### config.mk
export PLATFORM = asap7
export DESIGN_NAME = rmst_in_fm_ctrl
export DESIGN_NICKNAME = d
export VERILOG_FILES = /design/src/rtl/rmst_pkg.sv /design/src/rtl/in_fm_ld_counter.sv /design/src/rtl/rmst_in_fm_ctrl.sv
export SDC_FILE = /design/constraint.sdc
export NUM_CORES = 1
export LEC_CHECK = 0
export BUFFER_PORTS_ARGS = -buffer_cell BUFx3_ASAP7_75t_R
export CORE_UTILIZATION = 45
export CORNER = TC
export CTS_CLUSTER_DIAMETER = 15
export DETAILED_ROUTE_END_ITERATION = 12
export SYNTH_ARGS = -nofsm -noshare
export SYNTH_HDL_FRONTEND = slang
export SYNTH_HIERARCHICAL = 1
export SYNTH_MINIMUM_KEEP_SIZE = 0
export SYNTH_SLANG_ARGS = --single-unit
### constraint.sdc
# times in ps, capacitances in fF
create_clock -name clk -period 920 [get_ports clk]
set_input_delay 138 -clock clk [delete_from_list [all_inputs] [get_ports clk]]
set_output_delay 138 -clock clk [all_outputs]
set_load 3 [all_outputs]
### src/rtl/rmst_pkg.sv
// Shared types and constants for the input-feature-map read master controller.
package rmst_pkg;

  typedef enum logic [2:0] {
    StIdle   = 3'b000,
    StConfig = 3'b001,
    StWait   = 3'b010,
    StTrans  = 3'b011,
    StDone   = 3'b111
  } state_e;

  localparam int unsigned ByteShift = 2;

  // Valid extent of a tile along one axis; zero when the origin lies past the edge.
  function automatic int unsigned clip_len(input int unsigned base, input int unsigned lim,
                                           input int unsigned tile);
    if (base >= lim) return 0;
    return ((lim - base) < tile) ? (lim - base) : tile;
  endfunction

endpackage

### src/rtl/in_fm_ld_counter.sv
// 2-D nested counter: cnt0 is the inner index, cnt1 the outer; done pulses on the final increment.
module in_fm_ld_counter #(
  parameter int unsigned CW = 16
) (
  input  logic          clk,
  input  logic          rst,
  input  logic [CW-1:0] n0_max,
  input  logic [CW-1:0] n1_max,
  input  logic          ena,
  input  logic          syn_rst,
  output logic [CW-1:0] cnt0,
  output logic [CW-1:0] cnt1,
  output logic          done
);

  logic [CW-1:0] cnt0_q, cnt1_q;
  logic          wrap0;

  assign wrap0 = (cnt0_q == n0_max);
  assign done  = ena && wrap0 && (cnt1_q == n1_max);
  assign cnt0  = cnt0_q;
  assign cnt1  = cnt1_q;

  always_ff @(posedge clk or posedge rst) begin
    if (rst) begin
      cnt0_q <= '0;
      cnt1_q <= '0;
    end else if (syn_rst) begin
      cnt0_q <= '0;
      cnt1_q <= '0;
    end else if (ena) begin
      if (wrap0) begin
        cnt0_q <= '0;
        cnt1_q <= (cnt1_q == n1_max) ? '0 : cnt1_q + CW'(1);
      end else begin
        cnt0_q <= cnt0_q + CW'(1);
      end
    end
  end

endmodule

### src/rtl/rmst_in_fm_ctrl.sv
// Input-feature-map tile load controller: one Avalon read burst per (channel, row) of a tile.
// Optional RMST_COL_CLIP_EN clips the burst length at the right edge of the feature map.
module rmst_in_fm_ctrl
  import rmst_pkg::*;
#(
  parameter int unsigned CW         = 16,
  parameter int unsigned XAW        = 32,
  parameter int unsigned N          = 32,
  parameter int unsigned R          = 64,
  parameter int unsigned C          = 32,
  parameter int unsigned Tn         = 16,
  parameter int unsigned Tr         = 64,
  parameter int unsigned Tc         = 16,
  parameter int unsigned IN_FM_BASE = 0
) (
  input  logic           clk,
  input  logic           rst,
  input  logic           load_start,
  output logic           load_done,
  input  logic [CW-1:0]  tile_base_n,
  input  logic [CW-1:0]  tile_base_row,
  input  logic [CW-1:0]  tile_base_col,
  output logic [XAW-1:0] param_raddr,
  output logic [CW-1:0]  param_iolen,
  output logic           load_trans_start,
  input  logic           load_trans_done,
  input  logic           load_fifo_almost_full
);

  state_e        state_q, state_d;
  logic          last_q, last_d;
  logic [CW-1:0] base_n_q, base_row_q, base_col_q;
  logic [CW-1:0] vn_q, vr_q, vc_q;
  logic [CW-1:0] vn_new, vr_new, vc_new;
  logic          zero_new, accept, cnt_ena, cnt_done;
  logic [CW-1:0] tn, tr;
  logic          trans_start_d, done_d;
  logic [XAW-1:0] word_addr;

  assign vn_new = CW'(clip_len(32'(tile_base_n), N, Tn));
  assign vr_new = CW'(clip_len(32'(tile_base_row), R, Tr));
`ifdef RMST_COL_CLIP_EN
  assign vc_new = CW'(clip_len(32'(tile_base_col), C, Tc));
`else
  assign vc_new = CW'(Tc);
`endif
  assign zero_new = (vn_new == '0) || (vr_new == '0) || (vc_new == '0);
  assign accept   = (state_q == StIdle) && load_start;

  in_fm_ld_counter #(
    .CW(CW)
  ) u_counter (
    .clk    (clk),
    .rst    (rst),
    .n0_max (vr_q - CW'(1)),
    .n1_max (vn_q - CW'(1)),
    .ena    (cnt_ena),
    .syn_rst(accept),
    .cnt0   (tr),
    .cnt1   (tn),
    .done   (cnt_done)
  );

  // Word address wraps modulo 2^XAW by construction.
  assign word_addr = XAW'(IN_FM_BASE)
                   + (XAW'(base_n_q) + XAW'(tn)) * XAW'(R * C)
                   + (XAW'(base_row_q) + XAW'(tr)) * XAW'(C)
                   + XAW'(base_col_q);

  always_comb begin
    state_d = state_q;
    last_d  = last_q;
    cnt_ena = 1'b0;
    unique case (state_q)
      StIdle: begin
        if (load_start) begin
          last_d = zero_new;
          if (zero_new)                   state_d = StDone;
          else if (load_fifo_almost_full) state_d = StWait;
          else                            state_d = StConfig;
        end
      end
      StWait: begin
        if (!load_fifo_almost_full) state_d = StConfig;
      end
      StConfig: begin
        cnt_ena = 1'b1;
        if (cnt_done) last_d = 1'b1;
        state_d = StTrans;
      end
      StTrans: begin
        if (load_trans_done) state_d = StDone;
      end
      StDone: begin
        if (last_q) begin
          last_d  = 1'b0;
          state_d = StIdle;
        end else if (load_fifo_almost_full) begin
          state_d = StWait;
        end else begin
          state_d = StConfig;
        end
      end
      default: state_d = StIdle;
    endcase
  end

  assign trans_start_d = (state_q == StConfig);
  assign done_d        = (state_q == StDone) && last_q;

  always_ff @(posedge clk or posedge rst) begin
    if (rst) begin
      state_q <= StIdle;
      last_q  <= 1'b0;
    end else begin
      state_q <= state_d;
      last_q  <= last_d;
    end
  end

  always_ff @(posedge clk or posedge rst) begin
    if (rst) begin
      base_n_q         <= '0;
      base_row_q       <= '0;
      base_col_q       <= '0;
      vn_q             <= '0;
      vr_q             <= '0;
      vc_q             <= '0;
      param_raddr      <= XAW'(IN_FM_BASE) << ByteShift;
      param_iolen      <= '0;
      load_trans_start <= 1'b0;
      load_done        <= 1'b0;
    end else begin
      load_trans_start <= trans_start_d;
      load_done        <= done_d;
      if (accept) begin
        base_n_q   <= tile_base_n;
        base_row_q <= tile_base_row;
        base_col_q <= tile_base_col;
        vn_q       <= vn_new;
        vr_q       <= vr_new;
        vc_q       <= vc_new;
      end else if (done_d) begin
        vn_q <= '0;
        vr_q <= '0;
        vc_q <= '0;
      end
      if (state_q == StConfig) begin
        param_raddr <= word_addr << ByteShift;
        param_iolen <= vc_q;
      end
    end
  end

endmodule

### asap7_excerpts/config.mk
# Excerpt of asap7/config.mk
# A value set with ?= is a default, which the design's own settings replace.
export DONT_USE_CELLS          = *x1p*_ASAP7* *xp*_ASAP7*
export DONT_USE_CELLS          += SDF* ICG*
export PLACE_DENSITY ?= 0.60
export MIN_ROUTING_LAYER       ?= M2
export MIN_CLK_ROUTING_LAYER   ?= M4
export MAX_ROUTING_LAYER       ?= M7
### asap7_excerpts/tech.lef
# Excerpt of asap7/lef/asap7_tech_1x_201209.lef
LAYER M2
  TYPE ROUTING ;
  DIRECTION HORIZONTAL ;
  WIDTH 0.018 ;
  PITCH 0.045 0.036 ;
END M2
LAYER M3
  TYPE ROUTING ;
  DIRECTION VERTICAL ;
  PITCH 0.036 ;
  WIDTH 0.018 ;
END M3
LAYER M4
  TYPE ROUTING ;
  DIRECTION HORIZONTAL ;
  PITCH 0.048 ;
  WIDTH 0.024 ;
END M4
LAYER M5
  TYPE ROUTING ;
  DIRECTION VERTICAL ;
  PITCH 0.048 ;
  WIDTH 0.024 ;
END M5
LAYER M6
  TYPE ROUTING ;
  DIRECTION HORIZONTAL ;
  PITCH 0.064 ;
  WIDTH 0.032 ;
END M6
LAYER M7
  TYPE ROUTING ;
  DIRECTION VERTICAL ;
  PITCH 0.064 ;
  WIDTH 0.032 ;
  TYPE ROUTING ;
  DIRECTION VERTICAL ;
END M7
# Excerpt of asap7/lef/asap7sc7p5t_28_R_1x_220121a.lef
SITE asap7sc7p5t
  CLASS CORE ;
  SIZE 0.054 BY 0.270 ;
END asap7sc7p5t
### asap7_excerpts/setRC.tcl
# Excerpt of asap7/setRC.tcl
# Resistance in kohm and capacitance in fF, per um of wire. Final timing uses extracted values instead.
set_layer_rc -layer M2 -resistance 4.62311E-02 -capacitance 1.84542E-01
set_layer_rc -layer M3 -resistance 3.63251E-02 -capacitance 1.53955E-01
set_layer_rc -layer M4 -resistance 2.03083E-02 -capacitance 1.89434E-01
set_layer_rc -layer M5 -resistance 1.93005E-02 -capacitance 1.71593E-01
set_layer_rc -layer M6 -resistance 1.18619E-02 -capacitance 1.76146E-01
set_layer_rc -layer M7 -resistance 1.25311E-02 -capacitance 1.47030E-01
set_wire_rc -signal -resistance 3.23151E-02 -capacitance 1.73323E-01
set_wire_rc -clock -resistance 5.13971E-02 -capacitance 1.44549E-01
### asap7_excerpts/cells.lib
/* Excerpt of the cell library that the flow read, with its values unchanged. Cells: for some kinds
   of gate, the type with the most instances after synthesis (run 1). It also covers part of the
   worst setup path after synthesis (run 1). Delay tables are given for some arcs of that path, cut
   to the rows and columns near its slews and loads. Where several tables fit an arc's edges, the
   slowest sets its delay; tables that set no delay on this path are left out. Further tables are
   examples, with their first few index points only. Units and nominal conditions, the same in each
   file, are given once. Everything else is left out. */
/* asap7/lib/NLDM/asap7sc7p5t_AO_RVT_TT_nldm_211120.lib.gz */
library (asap7sc7p5t_AO_RVT_TT_nldm_211120) {
  delay_model : table_lookup;
  capacitive_load_unit (1,ff);
  leakage_power_unit : "1pW";
  time_unit : "1ps";
  voltage_unit : "1V";
  nom_temperature : 25;
  nom_voltage : 0.7;
  operating_conditions (PVT_0P7V_25C) {
    process : 1;
    temperature : 25;
    voltage : 0.7;
  }
  lu_table_template (delay_template_7x7_x1) {
    variable_1 : input_net_transition;
    variable_2 : total_output_net_capacitance;
  }
  cell (AOI21x1_ASAP7_75t_R) {
    area : 0.11664;
    pin (Y) {
      direction : output;
      function : "(!A1 * !B) + (!A2 * !B)";
      max_capacitance : 23.04;
      timing () {
        related_pin : "B";
        timing_sense : negative_unate;
        timing_type : combinational;
        when : "(A1 * !A2)";
        cell_rise (delay_template_7x7_x1) {
          index_1 ("10, 20");
          index_2 ("0.36, 0.72");
          values ( \
            "10.3047, 11.7541", \
            "13.0771, 14.8806" \
          );
        }
      }
    }
    pin (A1) {
      direction : input;
      capacitance : 1.11252;
    }
    pin (A2) {
      direction : input;
      capacitance : 0.963289;
    }
    pin (B) {
      direction : input;
      capacitance : 1.13437;
    }
  }
}
/* asap7/lib/NLDM/asap7sc7p5t_INVBUF_RVT_TT_nldm_220122.lib.gz */
library (asap7sc7p5t_INVBUF_RVT_TT_nldm_211120) {
  cell (INVx1_ASAP7_75t_R) {
    area : 0.04374;
    leakage_power () {
      value : 51.1588;
    }
    pin (Y) {
      direction : output;
      function : "!A";
      max_capacitance : 46.08;
    }
    pin (A) {
      direction : input;
      capacitance : 0.619928;
    }
  }
}
/* asap7/lib/NLDM/asap7sc7p5t_OA_RVT_TT_nldm_211120.lib.gz */
library (asap7sc7p5t_OA_RVT_TT_nldm_211120) {
  cell (OA21x2_ASAP7_75t_R) {
    area : 0.10206;
    leakage_power () {
      value : 177.822;
    }
    pin (Y) {
      direction : output;
      function : "(A1 * B) + (A2 * B)";
      max_capacitance : 92.16;
    }
    pin (A1) {
      direction : input;
      capacitance : 0.554684;
    }
    pin (A2) {
      direction : input;
      capacitance : 0.584891;
    }
    pin (B) {
      direction : input;
      capacitance : 0.572654;
    }
  }
}
/* asap7/lib/NLDM/asap7sc7p5t_SEQ_RVT_TT_nldm_220123.lib */
library (asap7sc7p5t_SEQ_RVT_TT_nldm_220123) {
  lu_table_template (delay_template_7x7) {
    variable_1 : input_net_transition;
    variable_2 : total_output_net_capacitance;
  }
  power_lut_template (passive_power_template_7x1) {
    variable_1 : input_transition_time;
  }
  cell (DFFASRHQNx1_ASAP7_75t_R) {
    area : 0.37908;
    leakage_power () {
      value : 288.555;
    }
    pin (QN) {
      direction : output;
      function : "IQN";
      max_capacitance : 46.08;
      timing () {
        related_pin : "CLK";
        timing_sense : non_unate;
        timing_type : rising_edge;
        cell_rise (delay_template_7x7) {
          index_1 ("5, 10");
          index_2 ("1.44, 2.88, 5.76, 11.52");
          values ( \
            "56.4726, 65.0016, 79.1087, 103.387", \
            "58.1956, 66.7304, 80.8384, 105.117" \
          );
        }
      }
    }
    pin (CLK) {
      direction : input;
      capacitance : 0.462899;
      internal_power () {
        when : "(!D * !RESETN * !SETN * !QN)";
        rise_power (passive_power_template_7x1) {
          index_1 ("5, 10");
          values ( \
            "0.267014, 0.264108" \
          );
        }
      }
    }
    pin (D) {
      direction : input;
      capacitance : 0.561679;
    }
    pin (RESETN) {
      direction : input;
      capacitance : 0.73979;
    }
    pin (SETN) {
      direction : input;
      capacitance : 1.07945;
    }
    ff (IQN,IQNN) {
      clear : "!SETN";
      clocked_on : "CLK";
      next_state : "!D";
      preset : "!RESETN";
    }
  }
}
/* asap7/lib/NLDM/asap7sc7p5t_SIMPLE_RVT_TT_nldm_211120.lib.gz */
library (asap7sc7p5t_SIMPLE_RVT_TT_nldm_211120) {
  lu_table_template (delay_template_7x7_x1) {
    variable_1 : input_net_transition;
    variable_2 : total_output_net_capacitance;
  }
  power_lut_template (power_template_7x7_x1) {
    variable_1 : input_transition_time;
    variable_2 : total_output_net_capacitance;
  }
  cell (AND2x2_ASAP7_75t_R) {
    area : 0.08748;
    pin (Y) {
      direction : output;
      function : "(A * B)";
      max_capacitance : 92.16;
      timing () {
        related_pin : "A";
        timing_sense : positive_unate;
        timing_type : combinational;
        cell_fall (delay_template_7x7_x1) {
          index_1 ("40, 80");
          index_2 ("1.44, 2.88");
          values ( \
            "32.0602, 35.2617", \
            "42.0096, 45.4473" \
          );
        }
      }
    }
    pin (A) {
      direction : input;
      capacitance : 0.483326;
    }
    pin (B) {
      direction : input;
      capacitance : 0.526322;
    }
  }
  cell (FAx1_ASAP7_75t_R) {
    area : 0.20412;
    pin (CON) {
      direction : output;
      function : "(!A * !B) + (!A * !CI) + (!B * !CI)";
      max_capacitance : 46.08;
      timing () {
        related_pin : "CI";
        timing_sense : negative_unate;
        timing_type : combinational;
        when : "(!A * B)";
        cell_rise (delay_template_7x7_x1) {
          index_1 ("10, 20");
          index_2 ("2.88, 5.76");
          values ( \
            "37.3081, 60.1437", \
            "40.3977, 63.193" \
          );
        }
      }
    }
    pin (SN) {
      direction : output;
      function : "(A * B * !CI) + (A * !B * CI) + (!A * B * CI) + (!A * !B * !CI)";
      max_capacitance : 46.08;
    }
    pin (A) {
      direction : input;
      capacitance : 1.82696;
    }
    pin (B) {
      direction : input;
      capacitance : 1.99671;
    }
    pin (CI) {
      direction : input;
      capacitance : 1.49446;
    }
  }
  cell (OR2x2_ASAP7_75t_R) {
    area : 0.08748;
    leakage_power () {
      value : 150.186;
    }
    pin (Y) {
      direction : output;
      function : "(A) + (B)";
      max_capacitance : 92.16;
    }
    pin (A) {
      direction : input;
      capacitance : 0.506717;
    }
    pin (B) {
      direction : input;
      capacitance : 0.520764;
    }
  }
  cell (OR3x1_ASAP7_75t_R) {
    area : 0.08748;
    pin (Y) {
      direction : output;
      function : "(A) + (B) + (C)";
      max_capacitance : 46.08;
      timing () {
        related_pin : "C";
        timing_sense : positive_unate;
        timing_type : combinational;
        cell_rise (delay_template_7x7_x1) {
          index_1 ("5, 10, 20, 40");
          index_2 ("1.44, 2.88, 5.76");
          values ( \
            "17.3658, 23.2396, 34.7111", \
            "19.159, 25.0419, 36.5235", \
            "22.2542, 28.1275, 39.6234", \
            "26.787, 32.7036, 44.2243" \
          );
        }
      }
    }
    pin (A) {
      direction : input;
      capacitance : 0.591509;
    }
    pin (B) {
      direction : input;
      capacitance : 0.553062;
    }
    pin (C) {
      direction : input;
      capacitance : 0.553348;
    }
  }
  cell (XNOR2x2_ASAP7_75t_R) {
    area : 0.16038;
    leakage_power () {
      value : 236.537;
    }
    pin (Y) {
      direction : output;
      function : "(A * B) + (!A * !B)";
      max_capacitance : 92.16;
      timing () {
        related_pin : "B";
        timing_sense : negative_unate;
        timing_type : combinational;
        when : "!A";
        cell_rise (delay_template_7x7_x1) {
          index_1 ("5, 10, 20");
          index_2 ("1.44, 2.88");
          values ( \
            "28.2009, 31.5034", \
            "29.7374, 33.0178", \
            "32.7222, 36.0274" \
          );
        }
      }
      internal_power () {
        related_pin : "B";
        when : "!A";
        rise_power (power_template_7x7_x1) {
          index_1 ("5, 10, 20");
          index_2 ("1.44, 2.88, 5.76");
          values ( \
            "0.489691, 0.497529, 0.505231", \
            "0.485732, 0.493245, 0.500665", \
            "0.479902, 0.487415, 0.495257" \
          );
        }
      }
    }
    pin (A) {
      direction : input;
      capacitance : 0.972655;
    }
    pin (B) {
      direction : input;
      capacitance : 0.940348;
    }
  }
}
# After elaboration in Yosys (flattened, before gate mapping)
# Index checks and enable logic that the tools add are counted.
# W data, S select, Z words.
classes:
  addsub: 10
  n_mul: 0
  n_div: 0
  order_cmp: 4
  eq_ne: 10
  shift: 0
  n_mux: 28
  bitwise: 0
  reduce_logical: 15
ops:
  columns: ["operator", "n"]
  rows:
  - ["$mux W16", 15]
  - ["$add A16 B16 Y17", 2]
  - ["$add A16 B1 Y16 const B", 2]
  - ["$eq A16 B16 Y1", 2]
  - ["$logic_not A16 Y1", 2]
  - ["$lt A32 B5 Y1 const B", 1]
  - ["$lt A32 B7 Y1 const B", 1]
  - ["$sub A16 B1 Y16 const B", 2]
  - ["$add A29 B16 Y30", 1]
  - ["$add A28 B22 Y29", 1]
  - ["$sub A6 B16 Y17 const A", 1]
  - ["$sub A7 B16 Y17 const A", 1]
  - ["$ge A16 B6 Y1 const B", 1]
  - ["$ge A16 B7 Y1 const B", 1]
  - ["$mux W3", 5]
  - ["$pmux W3 S5", 1]
  - ["$ne A2 B2 Y1 const B", 4]
  - ["$eq A3 B2 Y1 const B", 2]
  - ["$reduce_and A3 Y1", 2]
  - ["$reduce_bool A2 Y1", 3]
  - ["$mux W1", 5]
  - ["$logic_and A1 B1 Y1", 4]
  - ["$eq A3 B1 Y1 const B", 1]
  - ["$eq A3 B3 Y1 const B", 1]
  - ["6 further kinds", 6]
totals:
  regBits: 180
  latchBits: 0
  ram_bits: 0
  mem_bits_ro: 0
  input_bits: 53
  output_inout_bits: 50
  word_cells: 81
  n_memories: 0

# Logic depth before layout (Yosys ltp)
# Gate-level depths: netlist (run 1).
depth:
  ltp_word: 9
  depth_mapped: 21
  mapped_depth_nobuf: 21

# Cells and area by module
# The synthesis (run 1) kept the hierarchy.
modules_own_cells:
  columns: ["module", "instances", "cells_each", "area_each_um2", "seq_area_each_um2"]
  rows:
  - ["rmst_in_fm_ctrl", 1, 959, 126.394, 36.771]
  - ["in_fm_ld_counter", 1, 237, 32.309, 12.131]

# Worst setup path after synthesis (run 1)
# Ideal clock, no wire load.
synth_path:
  path_kind: "register to register"
  startpoint: "register u_counter.cnt0_q[0] (netlist: u_counter/cnt0[0])"
  endpoint: "register param_raddr[30]"
  setup_time_ps: 26.4
  t_arrival_ps: 756.7
  required_ps: 893.6
  slack_ps: 136.9
  stages_incl_launch_ff: 22
  n_path_buf: 0
  synth_period_minus_slack_ps: 783.1
  cell_sequence: "DFFASRHQNx1 -> INVx1 -> AND2x2 -> FAx1 -> INVx1 -> OA211x2 -> OA31x2 -> OR2x2 -> XNOR2x2 -> FAx1 -> INVx1 -> AND2x2 -> OA211x2 -> AOI21x1 -> AND4x1 -> AND4x1 -> OR3x1 -> AO32x1 -> AOI211x1 -> OA31x2 -> OR4x1 -> OAI21x1"
synth_between:
  elab_chain_len: 3
synth_lines:
  columns: ["element", "line_no", "source"]
  rows:
  - ["start: declaration", "in_fm_ld_counter.sv:16", "logic [CW-1:0] cnt0_q, cnt1_q;"]
  - ["start signal: assignment", "in_fm_ld_counter.sv:36", "cnt0_q <= cnt0_q + CW'(1);"]
  - ["$add A16 B16 Y17", "rmst_in_fm_ctrl.sv:67", "+ (XAW'(base_row_q) + XAW'(tr)) * XAW'(C)"]
  - ["$add A28 B22 Y29", "rmst_in_fm_ctrl.sv:67", null]
  - ["$add A29 B16 Y30", "rmst_in_fm_ctrl.sv:68", "+ XAW'(base_col_q);"]
  - ["end signal: assignment", "rmst_in_fm_ctrl.sv:129", "param_raddr <= XAW'(IN_FM_BASE) << ByteShift;"]
  - ["end signal: assignment", "rmst_in_fm_ctrl.sv:149", "param_raddr <= word_addr << ByteShift;"]
  - ["end: declaration", "rmst_in_fm_ctrl.sv:23", "output logic [XAW-1:0] param_raddr,"]
# No other way between the ends.
# A chain may end at the register's enable or synchronous reset.

# Final worst setup path (run 1)
# Ends and elaborated chain as after synthesis.

# Use of the excerpt's cells after synthesis (run 1)
synth_cells_by_type:
  columns: ["cell", "n", "total_area_um2"]
  rows:
  - ["INVx1", 156, 6.823]
  - ["DFFASRHQNx1", 129, 48.901]
  - ["XNOR2x2", 82, 13.151]
  - ["OR2x2", 80, 6.998]
  - ["OA21x2", 78, 7.961]
  - ["AND2x2", 74, 6.474]
  - ["OR3x1", 31, 2.712]
  - ["FAx1", 11, 2.245]
  - ["AOI21x1", 8, 0.933]
  - ["other types (43)", 547, 62.504]
  - ["all cells", 1196, 158.703]

# Slew, load and delay along the worst setup path after synthesis (run 1)
# Ideal clock, no wire load.
synth_path_start:
  path_kind: "register to register"
  launch_clk_at_ps: 0.0
synth_arcs:
  columns: ["cell", "arc", "edges", "input_slew_ps", "fanout", "load_fF", "cell_delay_ps", "t_out_ps"]
  rows:
  - ["DFFASRHQNx1", "CLK->QN", "rise->rise", 0.0, 4, 2.92, 63.5, 63.5]
  - ["INVx1", "A->Y", "rise->fall", 39.7, 5, 3.17, 25.5, 89.0]
  - ["AND2x2", "B->Y", "fall->fall", 29.4, 1, 1.49, 27.5, 116.6]
  - ["FAx1", "CI->CON", "fall->rise", 10.5, 4, 3.54, 42.7, 159.3]
  - ["INVx1", "A->Y", "rise->fall", 81.3, 1, 0.40, 14.6, 173.8]
  - ["OA211x2", "C->Y", "fall->fall", 17.9, 3, 3.19, 46.2, 220.0]
  - ["OA31x2", "A3->Y", "fall->fall", 21.5, 2, 1.10, 27.3, 247.3]
  - ["OR2x2", "B->Y", "fall->fall", 12.2, 1, 0.84, 23.4, 270.7]
  - ["XNOR2x2", "B->Y", "fall->rise", 9.2, 1, 1.49, 29.6, 300.3]
  - ["FAx1", "CI->SN", "rise->rise", 13.1, 8, 4.33, 100.9, 401.2]
  - ["INVx1", "A->Y", "rise->fall", 126.2, 4, 3.18, 41.4, 442.7]
  - ["AND2x2", "A->Y", "fall->fall", 47.9, 2, 1.04, 33.1, 475.8]
  - ["OA211x2", "A2->Y", "fall->fall", 10.0, 1, 1.13, 32.0, 507.8]
  - ["AOI21x1", "B->Y", "fall->rise", 14.5, 1, 0.55, 12.4, 520.3]
  - ["AND4x1", "B->Y", "rise->rise", 13.9, 3, 1.92, 36.4, 556.6]
  - ["AND4x1", "C->Y", "rise->rise", 24.9, 1, 0.54, 31.8, 588.4]
  - ["OR3x1", "C->Y", "rise->rise", 13.2, 2, 1.47, 20.3, 608.6]
  - ["AO32x1", "A1->Y", "rise->rise", 16.2, 4, 2.69, 35.0, 643.6]
  - ["AOI211x1", "A1->Y", "rise->fall", 30.0, 2, 1.44, 24.3, 668.0]
  - ["OA31x2", "A1->Y", "fall->fall", 31.6, 5, 3.09, 33.6, 701.5]
  - ["OR4x1", "A->Y", "fall->fall", 19.0, 2, 1.98, 41.2, 742.7]
  - ["OAI21x1", "A2->Y", "fall->rise", 22.8, 1, 0.56, 14.0, 756.7]
synth_capture:
  t_arrival_ps: 756.7
  required_ps: 893.6
  slack_ps: 136.9

==> results.yml, run 1 <==
critical_path:
  cp-end-kind: "register"
  r2r_cells: 21
  crit_path_max_incr_delay_ps: 116
  crit_fanout: 8
  crit_type: "register to register"
  path_common_cell: "INVx1"
  cp_cell_sequence: "INVx1 > AND2x2 > FAx1 > INVx1 > OA211x2 > OA31x2 > OR2x2 > XNOR2x2 > FAx1 > INVx1 > AND2x2 > OA211x2 > AOI21x1 > AND4x1 > AND4x1 > OR3x1 > AO32x1 > AOI211x1 > OA31x2 > OR4x1 > OAI21x1"
  path_depth: 21
  worstPathRequired_ps: 981
  cp.arrival_ps: 908
  cp_top_family: "compound AO/OA/AOI/OAI gates"
  critical_path_buf_inv_count: 3
  slowest_stage: "FAx1"
  cp-start-kind: "register"
sta:
  period_share_pct: 92.1
  hold_viol_final: 0
  worst_clock_skew_ps: 5.50
  max_freq_ghz: 1.18
  min_period_ps: 847
  rsz0062_at_grt: "no"
  slew_headroom_pct: 36.4
  drv_slew: 0
  setup_viol: 0
  tightest_slew_ps: 204
  fin_setup_tns_ps: 0
  fin_ws_ps: 73.0
cts:
  clkTransAtPathRegs_ps: 15
  hold_buffers: 0
  worstSkewPairLatency_ps: 86
  h-tree-depth: 4
  cts_resized: 0
  max-clock-path-buffers: 2
  clkSinkCount: 129
  cts_tree: "built"
  cts_setup_buffers: 0
  cts_root_buffer: "BUFx4"
  numCtsBuffers: 17
finish:
  synthToLayoutAreaGrowth_pct: 12.6
  diodes: 0
  fin_cells: 1553
  fill_cells: 1926
  nNetsFinal: 1466
  stdcell_area_sq_um: 179
  layout_common_cells: "INVx1 (155), DFFASRHQNx1 (129), TIEHIx1 (129)"
  drive_gt1_share_pct: 40.5
  final_common_cell: "INVx1"
place:
  dp_hpwl_um: 2480
  routabilityCongestion: 0.563
  dp.cells: 1521
  portBuffers: 84
  pre_cts_slack_ps: 81.0
  place_area_sq_um: 174
synth:
  synthSimpleGateAreaFrac_pct: 22.7
  synth-compound-area-share_pct: 22.6
  synth_cell_types: 52
  synth_warnings: 33
  yosysTopAreaCell: "DFFASRHQNx1"
  synth_xor_area_share_pct: 13.5
  synthCells: 1196
  async_reset_ff_share_pct: 100
  synth_area_leaders: "DFFASRHQNx1 (31%), XNOR2x2 (8.3%), OA21x2 (5.0%)"
  synth_seq_cells: 129
  yosys_most_used_dff: "DFFASRHQNx1"
  synth_area_per_cell_sq_um: 0.133
  synth.yosys.seq_area_share_pct: 30.8
  synth_fa_ha_area_share_pct: 3.32
  syn-cell-area_sq_um: 159
  synth_top_area_share_pct: 30.8
  synth_comb_area_leader: "simple AND/OR/NAND/NOR gates"
routing:
  drt-m2-wl_um: 1410
  avgViaCountPerCell: 7.16
  ant_nets: 0
  vias: 11100
  routed-wl-m4_um: 197
  routedWlPerCell_um: 2.04
  wl_m3_um: 1480
  drtIter0Drc: 207
  wirelength_um: 3160
  first_pass_iters: 4
  drc: 0
grt:
  grt_first_pass_wirelength_um: 4990
  grt_max_degree: 71
  grt_pass1_vias: 9998
  grt_remaining_overflow: 0
  grtUsageTotal_pct: 8.96
die:
  dieArea_sq_um: 432
  dieHeight_um: 20.8
  num_io_pins: 103
  core_area_sq_um: 349
  rows: 69
  start_util_pct: 45.5
  die_w_um: 20.8
job:
  maxCapViolCount: 0
run_status:
  outcome: "complete, no violations"
power_and_ir_drop:
  power_w: 0.00179
  power_density_nw_per_um2: 10000
  peakVddDrop_v: 0.00373
  p_leak_nw: 137
worst_hold_path:
  hp-class: "input port to async pin"
-- path summary, 6_finish.rpt --
| kind | slack (ps) | start | end |
|---|---|---|---|
| max | 73 | u_counter/cnt0[0] | param_raddr[30] |
| min | 64 | rst | vn_q[1] |
| max reg2reg | 73 | u_counter/cnt0[0] | param_raddr[30] |
| min reg2reg | 66 | vc_q[4] | vc_q[4] |
| max in group asynchronous | 703 | rst | param_raddr[7] |
| min in group clk | 66 | vc_q[4] | vc_q[4] |
-- report_power, final --
group,total (W),leakage [nW],switching [W],internal (W)
sequential,0.000289,21.9,0.0000534,0.000236
combinational,0.00133,107,0.000627,0.000698
clock,0.000173,7.31,0.0000734,0.0000995
-- cells by family after synthesis --
group / count (synthesis)
and+or+nand+nor: 389
AOI/OAI and AO/OA: 295
buffers and inverters: 213
xor gates and xnor gates: 133
DFF: 129
adders and majority gates: 34
other: 3
-- area by class of cell --
class                           count  area, sq um  share of cell area, %
Clock buffer                       22         4.23                   2.37
Clock inverter                     10        0.889                  0.498
Inverter                          166         7.48                   4.19
Multi-Input combinational cell    851         98.6                   55.2
Sequential cell                   129         48.9                   27.4
Tap cell                          138         4.02                   2.25
Tie cell                          147         6.43                   3.60
Timing Repair Buffer               90         8.05                   4.51
-- flip-flops by register name, summed over array words and instances (netlist names) --
name,flops
u_counter/cnt1,16
state_q,3
base_n_q,16
param_raddr,29
u_counter/cnt0,16
base_row_q,16
param_iolen,1
base_col_q,16
vn_q,5
load_trans_start,1
vr_q,7
vc_q,1
last_q,1
load_done,1
-- per-layer routing --
metal  vias up  GRT usage, %  part of all wire (%)
M1        4296             -                     -
M2        6316          22.7                    44
M3         440          17.1                    47
M4          66          1.98                   6.2
M5           0          2.13                   2.3
M6           0             0                     0
M7           -             0                     0
-- synthesized netlist by cell type, types with 2 or more instances --
cell           n
XNOR2x1       10
AND5x1         6
AO221x1       13
OR4x1         19
TIEHIx1        2
BUFx2         44
AOI21x1        8
OR3x1         31
NOR3x1         7
NAND2x1       68
AO31x2         9
AOI221x1       3
NAND3x1        6
AO211x2        6
BUFx6f         2
OR5x1          7
OR2x2         80
FAx1          11
AND3x1        45
INVx2          7
AND4x1        12
XOR2x2        41
OA31x2        12
OA211x2       22
MAJx2         23
AOI211x1       4
OAI21x1       18
AO21x1        68
XNOR2x2       82
AO222x2        2
NOR2x1        30
DFFASRHQNx1  129
AO32x1        23
OA21x2        78
INVx3          3
AO22x1        21
AND2x2        74
INVx1        156
-- metrics by stage --
| stage | util (%) | hold slack, ps |
|---|---|---|
| after floorplan | - | 57.2 |
| after global placement | 49.6 | 67.4 |
| after detailed placement | 49.7 | 67.1 |
| after CTS | 51.2 | 66.7 |
| after global routing | 51.2 | 60.6 |
| final | 51.2 | 64.2 |
Power figures use the tool's default switching activity.
==> inputs of run 2 (changes only) <==
--- a/config.mk
+++ b/config.mk
@@ -5,6 +5,7 @@
 export SDC_FILE = /design/constraint.sdc
 export NUM_CORES = 1
 export LEC_CHECK = 0
+export ABC_AREA = 1
 export BUFFER_PORTS_ARGS = -buffer_cell BUFx3_ASAP7_75t_R
 export CORE_UTILIZATION = 45
 export CORNER = TC
==> run 2 against run 1 <==
Compared with the run above:
- count of clock-buffer cells in the layout increased by 4
- sequential cell count unchanged
- largest cell class unchanged
- cell area rose by 9.1%
- sequential share of layout area shrank 2.3 points
- die area is 9.1% higher
- combinational power rose by 6%
- critical endpoint is now param_raddr[26]
- global-route usage grew 0.37 points
- via count is 8.1% higher
- register-to-register slack better by 160 ps
- routed wire length increased by 12%
- fmax grew 23%
- setup slack gained 160 ps
==> results.yml, run 2 <==
cts:
  worstSkewPairLatency_ps: 88
  cts_tree: "built"
  max-clock-path-buffers: 2
  cts_resized: 0
  numCtsBuffers: 17
  hold_buffers: 0
  cts_setup_buffers: 0
  h-tree-depth: 4
  clkTransAtPathRegs_ps: 14
  clkSinkCount: 129
  cts_root_buffer: "BUFx4"
critical_path:
  path_depth: 20
  cp_top_family: "compound AO/OA/AOI/OAI gates"
  r2r_cells: 20
  cp.arrival_ps: 747
  critical_path_buf_inv_count: 5
  crit_fanout: 6
  cp_cell_sequence: "INVx1 > NAND2x1 > INVx1 > FAx1 > INVx1 > OAI21x1 > AOI21x1 > AO21x1 > XOR2x2 > FAx1 > XNOR2x2 > AND2x2 > INVx1 > OAI21x1 > INVx1 > NOR3x1 > OAI21x1 > AOI21x1 > XOR2x2 > OAI21x1"
  cp-start-kind: "register"
  slowest_stage: "DFFASRHQNx1"
  cp-startpoint: "u_counter/cnt0[0]"
  cp-end-kind: "register"
  path_common_cell: "INVx1"
  crit_path_max_incr_delay_ps: 78
  crit_type: "register to register"
  worstReg2RegStart: "u_counter/cnt0[0]"
  worstPathRequired_ps: 979
sta:
  fin_ws_ps: 232
  worst_clock_skew_ps: 5.83
  max_freq_ghz: 1.45
  setup_viol: 0
  hold_viol_final: 0
  tightest_slew_ps: 244
  fin_setup_tns_ps: 0
  period_share_pct: 74.8
  rsz0062_at_grt: "no"
  slew_headroom_pct: 23.6
  min_period_ps: 688
  drv_slew: 0
job:
  maxCapViolCount: 0
place:
  place_area_sq_um: 189
  portBuffers: 84
  pre_cts_slack_ps: 237
  dp_hpwl_um: 2850
  routabilityCongestion: 0.580
die:
  core_area_sq_um: 382
  start_util_pct: 45.7
  dieArea_sq_um: 471
  rows: 72
  num_io_pins: 103
  die_w_um: 21.7
  dieHeight_um: 21.7
grt:
  grt_pass1_vias: 11000
  grtUsageTotal_pct: 9.33
  grt_remaining_overflow: 0
  grt_first_pass_wirelength_um: 5650
  grt_max_degree: 64
routing:
  routedWlPerCell_um: 1.97
  vias: 12000
  drc: 0
  wirelength_um: 3530
  avgViaCountPerCell: 6.71
  drtIter0Drc: 179
  first_pass_iters: 4
  ant_nets: 0
finish:
  synthToLayoutAreaGrowth_pct: 11.6
  final_common_cell: "INVx1"
  fill_cells: 2145
  drive_gt1_share_pct: 20.6
  stdcell_area_sq_um: 195
  multi_input_area_sq_um: 111
  largest-register: "param_raddr"
  layout_common_cells: "INVx1 (236), NOR2x1 (185), NAND2x1 (161)"
  largest_register_ffs: 29
  regArea_sq_um: 48.9
  diodes: 0
  nNetsFinal: 1699
synth:
  synth_warnings: 33
  synth_seq_cells: 129
  synth_most_common_cell: "INVx1"
  synthCells: 1428
  synthTopCellsByCount: "INVx1 (237), NOR2x1 (185), NAND2x1 (161), DFFASRHQNx1 (129), OAI21x1 (119)"
  async_reset_ff_share_pct: 100
  syn-cell-area_sq_um: 175
  yosys_most_used_dff: "DFFASRHQNx1"
  synth_top_area_share_pct: 28.0
  synth_area_per_cell_sq_um: 0.122
  synth.yosys.seq_area_share_pct: 28.0
  synth_cell_types: 45
  synth_area_leaders: "DFFASRHQNx1 (28%), NOR2x1 (9.3%), NAND2x1 (8.1%)"
  yosysTopAreaCell: "DFFASRHQNx1"
power_and_ir_drop:
  power_density_nw_per_um2: 9700
  peakVddDrop_v: 0.00378
  p_leak_nw: 139
worst_hold_path:
  hp-class: "register to register"
  hold_depth: 1
  min-delay-start: "param_raddr[10]"
run_status:
  outcome: "complete, no violations"
run 2: changes by cell type after synthesis, moves of 26 or more:
cell | previous run | this run
AND2x2 | 74 | 32
AO21x1 | 68 | 94
AOI21x1 | 8 | 86
INVx1 | 156 | 237
NAND2x1 | 68 | 161
NOR2x1 | 30 | 185
OA21x2 | 78 | 14
OAI21x1 | 18 | 119
OR2x2 | 80 | 5
XNOR2x2 | 82 | 52
XOR2x2 | 41 | 87
run 2: final timing paths:
| kind | slack [ps] | to |
|---|---|---|
| max | 232 | param_raddr[26] |
| min | 57 | param_raddr[10] |
| max reg2reg | 232 | param_raddr[26] |
| min reg2reg | 57 | param_raddr[10] |
| max in group asynchronous | 685 | param_raddr[16] |
| min in group asynchronous | 73 | load_done |
run 2: report_power, final:
part,internal [W],switching (W)
sequential,0.000239,0.0000612
clock,0.000106,0.0000699
combinational,0.000600,0.000814
total,0.000945,0.000946
run 2: layer usage:
layer  routed length (um)  GRT usage, %  part of all wire [%]  up-vias
M1                      -             -                     -     4760
M2                   1530          23.1                    43     6740
M3                   1710          18.4                    49      447
M4                    209          1.92                   5.9       71
M5                     74          2.13                   2.1        0
M6                      0             0                     0        0
M7                      0             0                     0        -
run 2: cell type report:
| type | instances | area share, % |
|---|---|---|
| Sequential cell | 129 | 25.1 |
| Inverter | 243 | 5.55 |
| Timing Repair Buffer | 92 | 4.22 |
| Tie cell | 147 | 3.30 |
| Clock inverter | 6 | 0.262 |
| Clock buffer | 26 | 2.42 |
| Multi-Input combinational cell | 1005 | 57.0 |
| Tap cell | 144 | 2.15 |
run 2: worst register-to-register path, delay by kind of cell, from the launching register on:
family / cells / stage delay [ps]
and+or+nand+nor: 3 / 79
AOI/OAI and AO/OA: 7 / 149
xor gates and xnor gates: 3 / 118
DFF: 1 / 78
buffers and inverters: 5 / 121
adders and majority gates: 2 / 115
run 2: metrics by stage:
stage	hold slack (ps)	power, W	cells	util [%]
after floorplan	54.8	0.00157	1572	-
after global placement	56.6	0.00171	1758	49.5
after detailed placement	57.4	0.00172	1758	49.5
after CTS	57.1	0.00190	1790	50.9
after global routing	59.9	0.00198	1792	51.0
final	56.7	0.00189	1792	51.0
run 2: logic make-up (layout without fill, tap and decap cells):
group | after synthesis | after routing | synth area share [%]
adder cells (fa/ha/maj) | 13 | 13 | 1.44
XOR/XNOR | 142 | 142 | 13.1
AO/OA/AOI/OAI | 342 | 342 | 21.5
flip-flops | 129 | 129 | 28.0
AND/OR/NAND/NOR | 508 | 508 | 27.6
other | 3 | 147 | 0.0751
buffers and inverters | 291 | 367 | 8.32
